File: src/rtl/icap_reg_access.sv
// Single-register ICAPE2 (X32) initiator: sync, Type-1 packet, data or read turnaround, desync.
// ICAP outputs are registered one cycle behind the state that selects them.
module icap_reg_access #(
  parameter bit          BIT_SWAP = 1'b1,
  parameter int unsigned READ_LAT = 4
) (
  input  logic        clk,
  input  logic        rst,
  input  logic        req,
  input  logic        wr,
  input  logic [4:0]  addr,
  input  logic [31:0] wdata,
  output logic        busy,
  output logic        done,
  output logic [31:0] rdata,
  output logic        icap_csib,
  output logic        icap_rdwrb,
  output logic [31:0] icap_i,
  input  logic [31:0] icap_o
);

  localparam logic [31:0] NOOP      = 32'h20000000;
  localparam logic [31:0] SYNC      = 32'hAA995566;
  localparam logic [31:0] DUMMY     = 32'hFFFFFFFF;
  localparam logic [31:0] CMD_HDR   = 32'h30008001;
  localparam logic [31:0] DESYNC    = 32'h0000000D;
  localparam logic [31:0] RDHDR_B   = 32'h28000001;
  localparam logic [31:0] WRHDR_B   = 32'h30000001;
  localparam logic [3:0]  WAIT_LAST = 4'(READ_LAT - 1);

  typedef enum logic [2:0] {IDLE, WBURST, RBURST, TURN1, RWAIT, TURN2, DBURST, FIN} state_t;

  state_t      state;
  logic [3:0]  idx;
  logic [3:0]  wcnt;
  logic        wr_q;
  logic [4:0]  addr_q;
  logic [31:0] wdata_q;
  logic [31:0] hold;

  // Per-byte bit reversal; it is its own inverse, so it serves both directions.
  function automatic logic [31:0] phys(input logic [31:0] x);
    logic [31:0] y;
    for (int i = 0; i < 32; i++) y[i] = x[(i / 8) * 8 + 7 - (i % 8)];
    return BIT_SWAP ? y : x;
  endfunction

  function automatic logic [31:0] wr_word(input logic [3:0] k, input logic [4:0] a,
                                          input logic [31:0] d);
    case (k)
      4'd0:    return DUMMY;
      4'd1:    return SYNC;
      4'd3:    return WRHDR_B | (32'(a) << 13);
      4'd4:    return d;
      4'd5:    return CMD_HDR;
      4'd6:    return DESYNC;
      default: return NOOP;
    endcase
  endfunction

  function automatic logic [31:0] rd_word(input logic [3:0] k, input logic [4:0] a);
    case (k)
      4'd0:    return DUMMY;
      4'd1:    return SYNC;
      4'd3:    return RDHDR_B | (32'(a) << 13);
      default: return NOOP;
    endcase
  endfunction

  function automatic logic [31:0] ds_word(input logic [3:0] k);
    case (k)
      4'd0:    return CMD_HDR;
      4'd1:    return DESYNC;
      default: return NOOP;
    endcase
  endfunction

  always_ff @(posedge clk) begin
    if (rst) begin
      state      <= IDLE;
      idx        <= 4'd0;
      wcnt       <= 4'd0;
      wr_q       <= 1'b0;
      addr_q     <= 5'd0;
      wdata_q    <= 32'd0;
      hold       <= 32'd0;
      busy       <= 1'b0;
      done       <= 1'b0;
      rdata      <= 32'd0;
      icap_csib  <= 1'b1;
      icap_rdwrb <= 1'b0;
      icap_i     <= DUMMY;
    end else begin
      done      <= 1'b0;
      icap_csib <= 1'b1;
      icap_i    <= DUMMY;
      case (state)
        IDLE: begin
          icap_rdwrb <= 1'b0;
          if (req) begin
            wr_q    <= wr;
            addr_q  <= addr;
            wdata_q <= wdata;
            busy    <= 1'b1;
            idx     <= 4'd0;
            wcnt    <= 4'd0;
            state   <= wr ? WBURST : RBURST;
          end
        end
        WBURST: begin
          icap_csib  <= 1'b0;
          icap_rdwrb <= 1'b0;
          icap_i     <= phys(wr_word(idx, addr_q, wdata_q));
          if (idx == 4'd8) begin
            idx   <= 4'd0;
            state <= FIN;
          end else idx <= idx + 4'd1;
        end
        RBURST: begin
          icap_csib  <= 1'b0;
          icap_rdwrb <= 1'b0;
          icap_i     <= phys(rd_word(idx, addr_q));
          if (idx == 4'd5) begin
            idx   <= 4'd0;
            state <= TURN1;
          end else idx <= idx + 4'd1;
        end
        TURN1: begin
          // Deselected cycle so RDWRB rises while CSIB is high.
          icap_rdwrb <= 1'b1;
          wcnt       <= 4'd0;
          state      <= RWAIT;
        end
        RWAIT: begin
          icap_csib  <= 1'b0;
          icap_rdwrb <= 1'b1;
          if (wcnt == WAIT_LAST) begin
            wcnt  <= 4'd0;
            state <= TURN2;
          end else wcnt <= wcnt + 4'd1;
        end
        TURN2: begin
          // icap_o here reflects the last selected read cycle.
          hold       <= phys(icap_o);
          icap_rdwrb <= 1'b0;
          idx        <= 4'd0;
          state      <= DBURST;
        end
        DBURST: begin
          icap_csib  <= 1'b0;
          icap_rdwrb <= 1'b0;
          icap_i     <= phys(ds_word(idx));
          if (idx == 4'd3) begin
            idx   <= 4'd0;
            state <= FIN;
          end else idx <= idx + 4'd1;
        end
        FIN: begin
          icap_rdwrb <= 1'b0;
          done       <= 1'b1;
          busy       <= 1'b0;
          if (!wr_q) rdata <= hold;
          state <= IDLE;
        end
        default: state <= IDLE;
      endcase
    end
  end

endmodule
File: config.mk
export PLATFORM = ihp-sg13g2
export DESIGN_NAME = icap_reg_access
export DESIGN_NICKNAME = d
export VERILOG_FILES = /design/src/rtl/icap_reg_access.sv
export SDC_FILE = /design/constraint.sdc
export NUM_CORES = 1
export LEC_CHECK = 0
export CAP_MARGIN = 20
export CORE_ASPECT_RATIO = 2
export CORE_MARGIN = 20
export CORE_UTILIZATION = 55
export DETAILED_ROUTE_END_ITERATION = 12
export DONT_BUFFER_PORTS = 1
export PLACE_DENSITY_LB_ADDON = 0.05
export SYNTH_ARGS = -nofsm -noshare
export SYNTH_HDL_FRONTEND = slang
export SYNTH_SLANG_ARGS = --single-unit
export TNS_END_PERCENT = 1
File: constraint.sdc
create_clock -name clk -period 1.2 [get_ports clk]
set_clock_uncertainty 0.2 [all_clocks]
set_input_delay 0 -clock clk [delete_from_list [all_inputs] [get_ports clk]]
set_output_delay 0 -clock clk [all_outputs]
set_load 0.02 [all_outputs]
# After elaboration in Yosys (flattened, before gate mapping)

Index checks and enable logic that the tools add are counted.

Bits in registers: 149
Input port bits: 73
Output and inout port bits: 68

Add/subtract/negate cells: 2
Bitwise operators: 1
Reductions and logical operators: 14
Equal/unequal tests: 19
Mux-type cells: 23

Operator list:

| kind                                                 | count |
|---|---|
| one-hot mux 32 bit (3 select lines)                  | 2 |
| one-hot mux 32 bit (6 select lines)                  | 1 |
| one-hot mux 30 bit (2 select lines)                  | 1 |
| one-hot mux 3 bit (8 select lines)                   | 1 |
| two-way mux 4 bit                                    | 5 |
| one-hot mux 4 bit (5 select lines)                   | 1 |
| two-way mux 3 bit                                    | 5 |
| equality test 3 bit (second input constant)          | 4 |
| equality test 4 x 3 -> 1 bit (second input constant) | 3 |
| one-hot mux 4 bit (3 select lines)                   | 1 |
| inequality test 2 bit (second input constant)        | 5 |
| AND reduction 2 bit                                  | 5 |
| adder 4 x 1 -> 4 bit (second input constant)         | 2 |
| equality test 4 x 2 -> 1 bit (second input constant) | 2 |
| equality test 3 x 2 -> 1 bit (second input constant) | 2 |
| OR reduction 6 bit                                   | 1 |
| AND reduction 5 bit                                  | 1 |
| nonzero test 5 bit                                   | 1 |
| equality test 4 x 1 -> 1 bit (second input constant) | 1 |
| equality test 4 bit (second input constant)          | 1 |
| logical NOT 4 bit                                    | 1 |
| one-hot mux 1 bit (2 select lines)                   | 2 |
| OR reduction 4 bit                                   | 1 |
| equality test 3 x 1 -> 1 bit (second input constant) | 1 |
| other kinds (7)                                      | 9 |

# Depth between registers and ports, before layout

Gate-level depths: netlist (run 1).

Depth after elaboration: 3
Depth in mapped cells: 9
Gate-level depth less buffers: 5

# Worst setup path before layout (run 1)

OpenSTA, ideal clock, no wires.

Path kind: register -> register
From: register state[0]
To: register icap_i[11]
Stages on the path, launching flop included: 10
Setup slack: -0.057 ns
Data arrival time: 0.941 ns
Cell sequence: dfrbpq_1 -> buf_8 -> nor2b_2 -> buf_4 -> o21ai_1 -> buf_2 -> nor4_1 -> nand2b_2 -> buf_2 -> a21o_1

Cells in the longest elaborated chain, start to end: 2

RTL lines:

| element                                           | RTL line | source |
|---|---|---|
| from (decl)                                       | 33       | `state_t state;` |
| from (signal assigned)                            | 107      | `state <= wr ? WBURST : RBURST;` |
| equality test 3 bit, or another cell as far along | 97       | `case (state)` |
| one-hot mux 32 bit (3 select lines) (*)           | 97       |  |
| to (signal assigned)                              | 113      | `icap_i <= phys(wr_word(idx, addr_q, wdata_q));` |
| to (signal assigned)                              | 122      | `icap_i <= phys(rd_word(idx, addr_q));` |
| to (signal assigned)                              | 152      | `icap_i <= phys(ds_word(idx));` |
| to (decl)                                         | 18       | `output logic [31:0] icap_i,` |

Mark *: on every way between the ends. The rest lies on a longest branch, timed or not.
A chain may end at the register's enable or synchronous reset.

# Worst setup path in the final report (run 1)

From: register idx[0]
To: register icap_i[16]

Cells in the longest elaborated chain, start to end: 3

RTL lines:

| element                                                                                    | RTL line | source |
|---|---|---|
| from (decl)                                                                                | 34       | `logic [3:0] idx;` |
| from (signal assigned)                                                                     | 117      | `end else idx <= idx + 4'd1;` |
| from (signal assigned)                                                                     | 126      | `end else idx <= idx + 4'd1;` |
| from (signal assigned)                                                                     | 156      | `end else idx <= idx + 4'd1;` |
| equality test 4 x 3 -> 1 bit, or another cell as far along                                 | 50       | `case (k)` |
| one-hot mux 32 bit (6 select lines) or one-hot mux 32 bit (3 select lines) (tied branches) | 50, 62   |  |
| one-hot mux 32 bit (3 select lines) (*)                                                    | 97       |  |

Marks and branches as above.

==> results of run 1 <==
==> synthesized netlist by cell type (7+ instances only) <==
cell	count
a21oi_1	115
and2_1	10
buf_1	32
a22oi_1	7
a21o_1	29
dfrbpq_1	149
inv_1	8
o21ai_1	27
nor3_1	11
nand2_1	218
buf_2	17
nor2_1	17
==> cell families after synthesis <==
group | Yosys count | synth area share
simple gates | 297 | 0.196
mux | 1 | 0.00151
compound gates | 182 | 0.149
flops | 149 | 0.606
xor+xnor | 2 | 0.00241
buf+inv | 63 | 0.0459
other cells | 1 | 0.000602
==> worst paths after layout <==
path,slack (ns),cells after the start,to,startpoint
max,-0.1,5,icap_i[16],idx[0]
min,-0.50,1,hold[29],rst
max reg2reg,-0.1,5,icap_i[16],idx[0]
min reg2reg,0.09,2,rdata[20],hold[20]
==> stage by stage <==
| stage | setup slack (ns) | setup TNS, ns | instances |
|---|---|---|---|
| final | -0.0999 | -2.18 | 1028 |
| after global routing | -0.152 | -7.07 | 1028 |
| after CTS | -0.0674 | -1.46 | 1024 |
| after detailed placement | -0.162 | -8.28 | 898 |
| after global placement | -0.136 | -3.80 | 898 |
| after floorplan | -0.0444 | -0.811 | 843 |
==> area by class of cell <==
| class | count | area (µm²) | share of cell area |
|---|---|---|---|
| multi-input combinational | 482 | 4290 | 0.258 |
| tie | 149 | 1080 | 0.0650 |
| timing repair buffer | 180 | 2350 | 0.141 |
| clock inverter | 11 | 59.9 | 0.00360 |
| inverter | 8 | 45.4 | 0.00273 |
| sequential | 149 | 7310 | 0.440 |
| clock buffer | 49 | 1500 | 0.0904 |
==> state kept, by name (all words and copies together), names as in the netlist <==
register,cells
hold,32
icap_i,32
rdata,32
wdata_q,32
addr_q,5
idx,4
wcnt,4
state,3
busy,1
done,1
icap_csib,1
icap_rdwrb,1
wr_q,1
==> power breakdown <==
part | total, mW | switching [mW] | internal (mW)
registers | 7.38 | 0.254 | 7.13
logic | 1.32 | 0.670 | 0.651
clock network | 5.68 | 1.70 | 3.97
==> routing by layer <==
layer	wire [µm]	up-vias	part of all wire
Metal2	14700	2560	0.57
Metal1	-	2950	-
Metal3	9670	216	0.37
Metal5	0	-	0
Metal4	1420	0	0.055
==> what timing repair did <==
item	4_1_cts	5_1_grt
endpoints found under the setup margin	130	127
setup buffers	6	2
resized for setup	25	18
hold endpoints to repair	149	142
pin swaps	27	6
hold buffers	60	2
==> impl_metrics.json, run 1 <==
{
  "cp_data_arrival_time_ns": 1.34,
  "cp_max_fo": 7,
  "ant_nets": 0,
  "track_usage": 0.0998,
  "utilization": 0.782,
  "fin_hold_ws_ns": -0.502,
  "rows": 54,
  "power_per_cell_area_nw_per_um2": 864,
  "first_global_vias": 5644,
  "die_w_um": 145,
  "pin_count": 141,
  "synth_cell_types": 33,
  "top_usage_layer": "Metal2",
  "stdcell_area_um2": 16600,
  "cts_tree": "built",
  "dr.pass1.iters": 4,
  "clk_latency_ns": 0.37,
  "grt_max_degree": 118,
  "synth_ff_type": "dfrbpq_1",
  "avgSynthCellArea_um2": 17.3,
  "rsz0062_at_grt": "true",
  "setup_viol": 35,
  "grtUsagemetal2": 0.292,
  "required_ns": 1.24,
  "fmax_mhz": 769,
  "cp-end-kind": "flop",
  "drv_fanout": 1,
  "critPathTopFamily": "simple AND/OR/NAND/NOR gates",
  "finalCriticalPeriod_ns": 1.30,
  "power_mw": 14.4,
  "grt_overflow": 0,
  "ys_ff_latch": 149,
  "grt_pass1_wl_um": 40300,
  "synth_top_area_cell": "dfrbpq_1",
  "n_tap_cell": 0,
  "yosysWarningCount": 1,
  "clockBufferDepth": 3,
  "status": "finished with violations",
  "synth_top_area_frac": 0.606,
  "path_class": "reg -> reg",
  "hp-class": "in -> reg",
  "drt_wl_total_um": 25800,
  "core_area_um2": 21300,
  "worst_slack_ns": -0.0999,
  "drive_gt1_frac": 0.139,
  "synthTopCellsByArea": "dfrbpq_1 61%, nand2_1 13%, a21oi_1 8.7%",
  "nets": 1092,
  "finalCritPeriodShare": 1.08,
  "syn-cell-area_um2": 12100,
  "start_kind": "flop",
  "area_growth_pct": 38.0,
  "leakagePower_nw": 425,
  "final_cell_mix": "213 x nand2_1, 149 x tiehi, 142 x dfrbpq_1",
  "cts-root-buf": "buf_8",
  "ir_drop_uv": 11600,
  "cpMaxStageDelayCell": "nor4_2",
  "final_common_cell": "nand2_1",
  "cts_sinks": 149,
  "syn_inst": 695,
  "hold_viol": 142,
  "violations": "hold timing, fanout limit, setup timing",
  "use_metal3": 0.124,
  "worst_pin_slew_ns": 0.232,
  "placed_cell_area_um2": 13800,
  "portBuffers": 0,
  "crit_buf_inv": 2,
  "htreeDepth": 5,
  "start_util": 0.567,
  "nFillCells": 835,
  "cts_buffers": 49,
  "slew_headroom": 0.908,
  "dieArea_um2": 36100,
  "wl_per_cell_um": 25.1,
  "grtUsagemetal4": 0.00595,
  "drc": 0,
  "path_clk_slew_ns": 0.03,
  "ys_seq_area_frac": 0.606,
  "drtIter0Drc": 325,
  "routabilityCongestion": 0.571,
  "viasPerCell": 5.57,
  "final-max-slew-violation-count": 0,
  "grt_antenna_before_repair": 0,
  "dp_hpwl_um": 18800,
  "antennaDiodeCount": 0,
  "die_h_um": 249,
  "cap_violations": 0,
  "crit_chain": "nand3b_1, nor4_2, buf_4, buf_1, a21o_1",
  "vias": 5726,
  "cpPeakStageDelay_ns": 0.22
}
Note: power is estimated with default switching activity, not from simulation.
==> run 2, diff against run 1 <==
Settings changed: ABC_AREA from default to 1.
==> run 2 against run 1 <==
The run ends with fanout limit, setup timing unresolved. Cell count is 11% higher. Synthesized cell count is 0.72% lower. Critical path type unchanged. Maximum frequency is 2.9% lower. Non-clock buffer count is 103 higher. First-iteration DRC count is 47% higher. Via count is 14% higher. Global-route usage is 1.9 points higher. Flip-flop and latch count stayed put.
==> impl_metrics.json, run 2 <==
{
  "status": "finished with violations",
  "violations": "fanout limit, setup timing",
  "fin_hold_ws_ns": 0.0475,
  "synth_ff_type": "dfrbpq_1",
  "switching_power_mw": 4.16,
  "fmax_mhz": 747,
  "routabilityCongestion": 0.561,
  "internal_power_mw": 13.5,
  "cp-end-kind": "flop",
  "track_usage": 0.119,
  "hold_viol": 0,
  "path_clk_slew_ns": 0.03,
  "start_kind": "flop",
  "cts-root-buf": "buf_8",
  "required_ns": 1.23,
  "synth_top_area_cell": "dfrbpq_1",
  "slew_headroom": 0.899,
  "grt_max_degree": 17,
  "pre_cts_ws_ns": -0.206,
  "die_h_um": 247,
  "dr.pass1.iters": 4,
  "ys_seq_area_frac": 0.620,
  "ant_nets": 0,
  "stdcell_area_um2": 18000,
  "utilization": 0.856,
  "path_class": "reg -> reg",
  "area_growth_pct": 53.2,
  "crit_buf_inv": 3,
  "synth.most_common_cell": "dfrbpq_1",
  "hp-class": "in -> reg",
  "nets": 1201,
  "dieArea_um2": 35400,
  "p_comb_frac": 0.177,
  "drv_fanout": 1,
  "drt_wl_total_um": 31200,
  "finalCritPeriodShare": 1.12,
  "drive_gt1_frac": 0.148,
  "metal2_length_um": 17000,
  "cp_max_fo": 5,
  "rsz0062_at_grt": "true",
  "setup_viol": 110,
  "pin_count": 141,
  "clockBufferDepth": 3,
  "cts_buffers": 49,
  "synth_top_area_frac": 0.620,
  "avgSynthCellArea_um2": 17.1,
  "ys_ff_latch": 149,
  "yosysWarningCount": 1,
  "wl_metal4_um": 2290,
  "start_util": 0.559,
  "wl_per_cell_um": 27.4,
  "worst_slack_ns": -0.139,
  "final_common_cell": "tiehi",
  "cpMaxStageDelayCell": "dfrbpq_2",
  "viasPerCell": 5.72,
  "grt_antenna_before_repair": 1,
  "power_per_cell_area_nw_per_um2": 979,
  "clk_latency_ns": 0.37,
  "rows": 54,
  "ir_drop_uv": 12400,
  "cp_data_arrival_time_ns": 1.37,
  "finalCriticalPeriod_ns": 1.34,
  "drtIter0Drc": 479,
  "cts_sinks": 149,
  "vias": 6515,
  "crit_chain": "buf_1, nor2_2, nand2_2, a21oi_1, nor2_2, buf_2, buf_1, nand3_1, nand2_1, nor2b_1",
  "syn-cell-area_um2": 11800,
  "grt_pass1_wl_um": 46400,
  "cap_violations": 0,
  "final_cell_mix": "149 x tiehi, 146 x dfrbpq_1, 143 x dlygate4sd3_1",
  "n_tap_cell": 0,
  "routed-wl-metal3_um": 11900,
  "portBuffers": 0,
  "ys_top_cells_by_count": "149 x dfrbpq_1, 135 x o21ai_1, 117 x a21oi_1, 117 x inv_1, 41 x nand2_1",
  "synth_cell_types": 26,
  "first_global_vias": 6260,
  "grt_overflow": 0,
  "p_clk_frac": 0.327,
  "routed.top_layer": "Metal4",
  "htreeDepth": 5,
  "die_w_um": 143,
  "cpPeakStageDelay_ns": 0.20,
  "placed_cell_area_um2": 13700,
  "p_sw_frac": 0.236,
  "p_seq_frac": 0.496,
  "drc": 0,
  "worst_pin_slew_ns": 0.253,
  "core_area_um2": 21100,
  "power_mw": 17.7,
  "synthTopCellsByArea": "dfrbpq_1 62%, o21ai_1 10%, a21oi_1 9.0%",
  "syn_inst": 690,
  "critPathTopFamily": "simple AND/OR/NAND/NOR gates",
  "nFillCells": 621,
  "dp_hpwl_um": 18700,
  "cts_tree": "built",
  "final-max-slew-violation-count": 0,
  "leakagePower_nw": 385
}
-- run 2: cell type report --
cell class,instances,area (µm²),area share
multi-input cells,374,3450,0.191
flip-flops and latches,149,7300,0.405
tie cells,149,1080,0.0600
clock buffers,49,1500,0.0834
inverters,122,689,0.0382
clock inverters,11,59.9,0.00332
diodes,1,5.44,0.000302
repair buffers,283,3930,0.218
-- run 2: power groups by stage --
stage | Combinational, mW | Sequential [mW] | Clock [mW]
2_1_floorplan | 1.51 | 8.62 | 0
3_3_place_gp | 2.18 | 8.78 | 0
3_5_place_dp | 2.25 | 8.80 | 0
4_1_cts | 2.69 | 8.76 | 5.74
5_1_grt | 3.39 | 8.83 | 6.03
6_report | 3.13 | 8.75 | 5.77
-- run 2: metal layers --
layer / global-route usage / up-vias
Metal1: - / 3113
Metal2: 0.333 / 3074
Metal3: 0.155 / 328
Metal4: 0.00561 / 0
Metal5: 0 / -
-- run 2: repair_timing --
action | in CTS | in global routing
hold endpoints to repair | 145 | 2
setup buffers | 2 | 9
hold buffers | 141 | 2
resized for setup | 24 | 52
setup endpoints to repair | 136 | 145
pin swaps | 6 | 13
-- run 2: cells by family after synthesis --
family / after synthesis / share of synthesized area
flip-flops: 149 / 0.620
AND/OR/NAND/NOR: 113 / 0.0778
buffers and inverters: 166 / 0.0977
other: 1 / 0.000617
AO/OA/AOI/OAI: 259 / 0.201
XOR/XNOR: 2 / 0.00247
-- run 2: final timing paths --
kind               startpoint     endpoint  slack [ns]  cells after the start
setup / recovery     state[0]     state[2]       -0.14                     10
hold / removal            rst         busy        0.05                      3
setup reg to reg     state[0]     state[2]       -0.14                     10
hold reg to reg   wdata_q[22]  wdata_q[22]        0.10                      2
-- run 2: tightest hold or removal path: cells and delay by family --
family,cells,cell delay (ns)
buffers and inverters,2,0.53
AO/OA/AOI/OAI,1,0.04
-- run 2: stage by stage --
stage / cells / setup TNS (ns)
6_report: 1138 / -5.94
5_1_grt: 1138 / -11.05
4_1_cts: 1125 / -3.29
3_5_place_dp: 922 / -9.91
3_3_place_gp: 920 / -5.91
2_1_floorplan: 838 / -0.687
==> run 3, diff against run 2 <==
Settings changed: CORE_UTILIZATION 55 to 65.
Clock period 1.2 ns to 1.65 ns, I/O delays scaled along.
==> run 3 against run 2 <==
The run still ends with fanout limit, setup timing unresolved. Routed wire length increased by 37%. Largest cell class unchanged. Final area shrank 6.8%. Critical path type unchanged. Largest power group unchanged. Critical path depth shrank 2. Flip-flop and latch count stayed put.
==> impl_metrics.json, run 3 (synthesis results as in run 2) <==
{
  "metal2_length_um": 18600,
  "final_cell_mix": "149 x tiehi, 148 x dfrbpq_1, 137 x dlygate4sd3_1",
  "drc": 0,
  "viasPerCell": 7.17,
  "routabilityCongestion": 0.551,
  "ir_drop_uv": 9080,
  "n_tap_cell": 0,
  "nets": 1127,
  "worst_pin_slew_ns": 0.293,
  "first_global_vias": 6819,
  "drtIter0Drc": 835,
  "start_util": 0.672,
  "path_clk_slew_ns": 0.03,
  "htreeDepth": 5,
  "start_kind": "flop",
  "track_usage": 0.164,
  "cap_violations": 0,
  "placed_cell_area_um2": 12900,
  "wl_per_cell_um": 40.2,
  "utilization": 0.959,
  "pin_count": 141,
  "power_per_cell_area_nw_per_um2": 765,
  "cp_data_arrival_time_ns": 1.77,
  "stdcell_area_um2": 16800,
  "area_growth_pct": 42.7,
  "clk_latency_ns": 0.37,
  "power_mw": 12.9,
  "cp-end-kind": "flop",
  "grt_max_degree": 17,
  "drv_fanout": 1,
  "violations": "fanout limit, setup timing",
  "die_w_um": 135,
  "cts_buffers": 49,
  "cp_max_fo": 8,
  "status": "finished with violations",
  "grt_antenna_before_repair": 0,
  "dp_hpwl_um": 17200,
  "whs_path_depth": 3,
  "ant_nets": 0,
  "rows": 49,
  "fmax_mhz": 574,
  "cts_tree": "built",
  "finalCritPeriodShare": 1.06,
  "nFillCells": 247,
  "drive_gt1_frac": 0.0818,
  "cts-root-buf": "buf_8",
  "slew_headroom": 0.883,
  "hold_viol": 0,
  "clockBufferDepth": 3,
  "finalCriticalPeriod_ns": 1.74,
  "vias": 7624,
  "setup_viol": 19,
  "routed-wl-metal3_um": 15300,
  "cts_sinks": 149,
  "leakagePower_nw": 249,
  "rrSetupSlack_ns": -0.09,
  "path_class": "reg -> reg",
  "core_area_um2": 17500,
  "final_common_cell": "tiehi",
  "wl_metal4_um": 8620,
  "hp-class": "in -> reg",
  "portBuffers": 0,
  "drt_wl_total_um": 42700,
  "rr_worst_depth": 8,
  "fin_hold_ws_ns": 0.0243,
  "grt_pass1_wl_um": 53900,
  "grt_overflow": 0,
  "antennaDiodeCount": 0,
  "pre_cts_ws_ns": 0.127,
  "dieArea_um2": 31100,
  "final-max-slew-violation-count": 0,
  "die_h_um": 230,
  "required_ns": 1.68,
  "dr.pass1.iters": 5,
  "worst_slack_ns": -0.0926
}
## run 3: routing by layer
metal / share of wire / track usage
Metal2: 0.44 / 0.448
Metal4: 0.20 / 0.0487
Metal5: 0.0037 / 0
Metal3: 0.36 / 0.197
## run 3: report_power, final
| part | internal (mW) | switching (mW) | total [mW] |
|---|---|---|---|
| registers | 5.88 | 0.556 | 6.44 |
| clock network | 2.90 | 1.47 | 4.36 |
| logic | 0.645 | 1.41 | 2.05 |
| total | 9.43 | 3.43 | 12.9 |
## run 3: area by class of cell
cell class / instances / area, µm² / share of cell area
clock buffers: 49 / 1500 / 0.0896
tie cells: 149 / 1080 / 0.0644
multi-input cells: 374 / 3330 / 0.198
repair buffers: 209 / 2840 / 0.169
flip-flops and latches: 149 / 7300 / 0.435
inverters: 122 / 686 / 0.0408
clock inverters: 11 / 59.9 / 0.00356
## run 3: path summary, 6_finish.rpt
check | end | startpoint
setup / recovery | hold[4] | state[1]
hold / removal | busy | rst
setup reg to reg | hold[4] | state[1]
hold reg to reg | wdata_q[0] | wdata_q[0]
## run 3: critical path, stage by stage (launching register included)
cell and delay, ns:
dfrbpq_1 0.24, inv_1 0.13, nand2_1 0.15, nor2_1 0.18
buf_8 0.14, buf_4 0.12, buf_1 0.19, o21ai_1 0.14
a21oi_1 0.12
## run 3: through the flow
| step | TNS, ns | cells |
|---|---|---|
| 2_1_floorplan | 0 | 838 |
| 5_1_grt | -3.29 | 1063 |
| 6_report | -0.585 | 1063 |
| 3_5_place_dp | 0 | 861 |
| 4_1_cts | 0 | 1058 |
| 3_3_place_gp | 0 | 861 |
## run 3: what timing repair did
item	CTS	global route
setup endpoints to repair	0	82
setup buffers	0	3
hold buffers	137	0
endpoints found under the hold margin	108	0
resized for setup	0	12
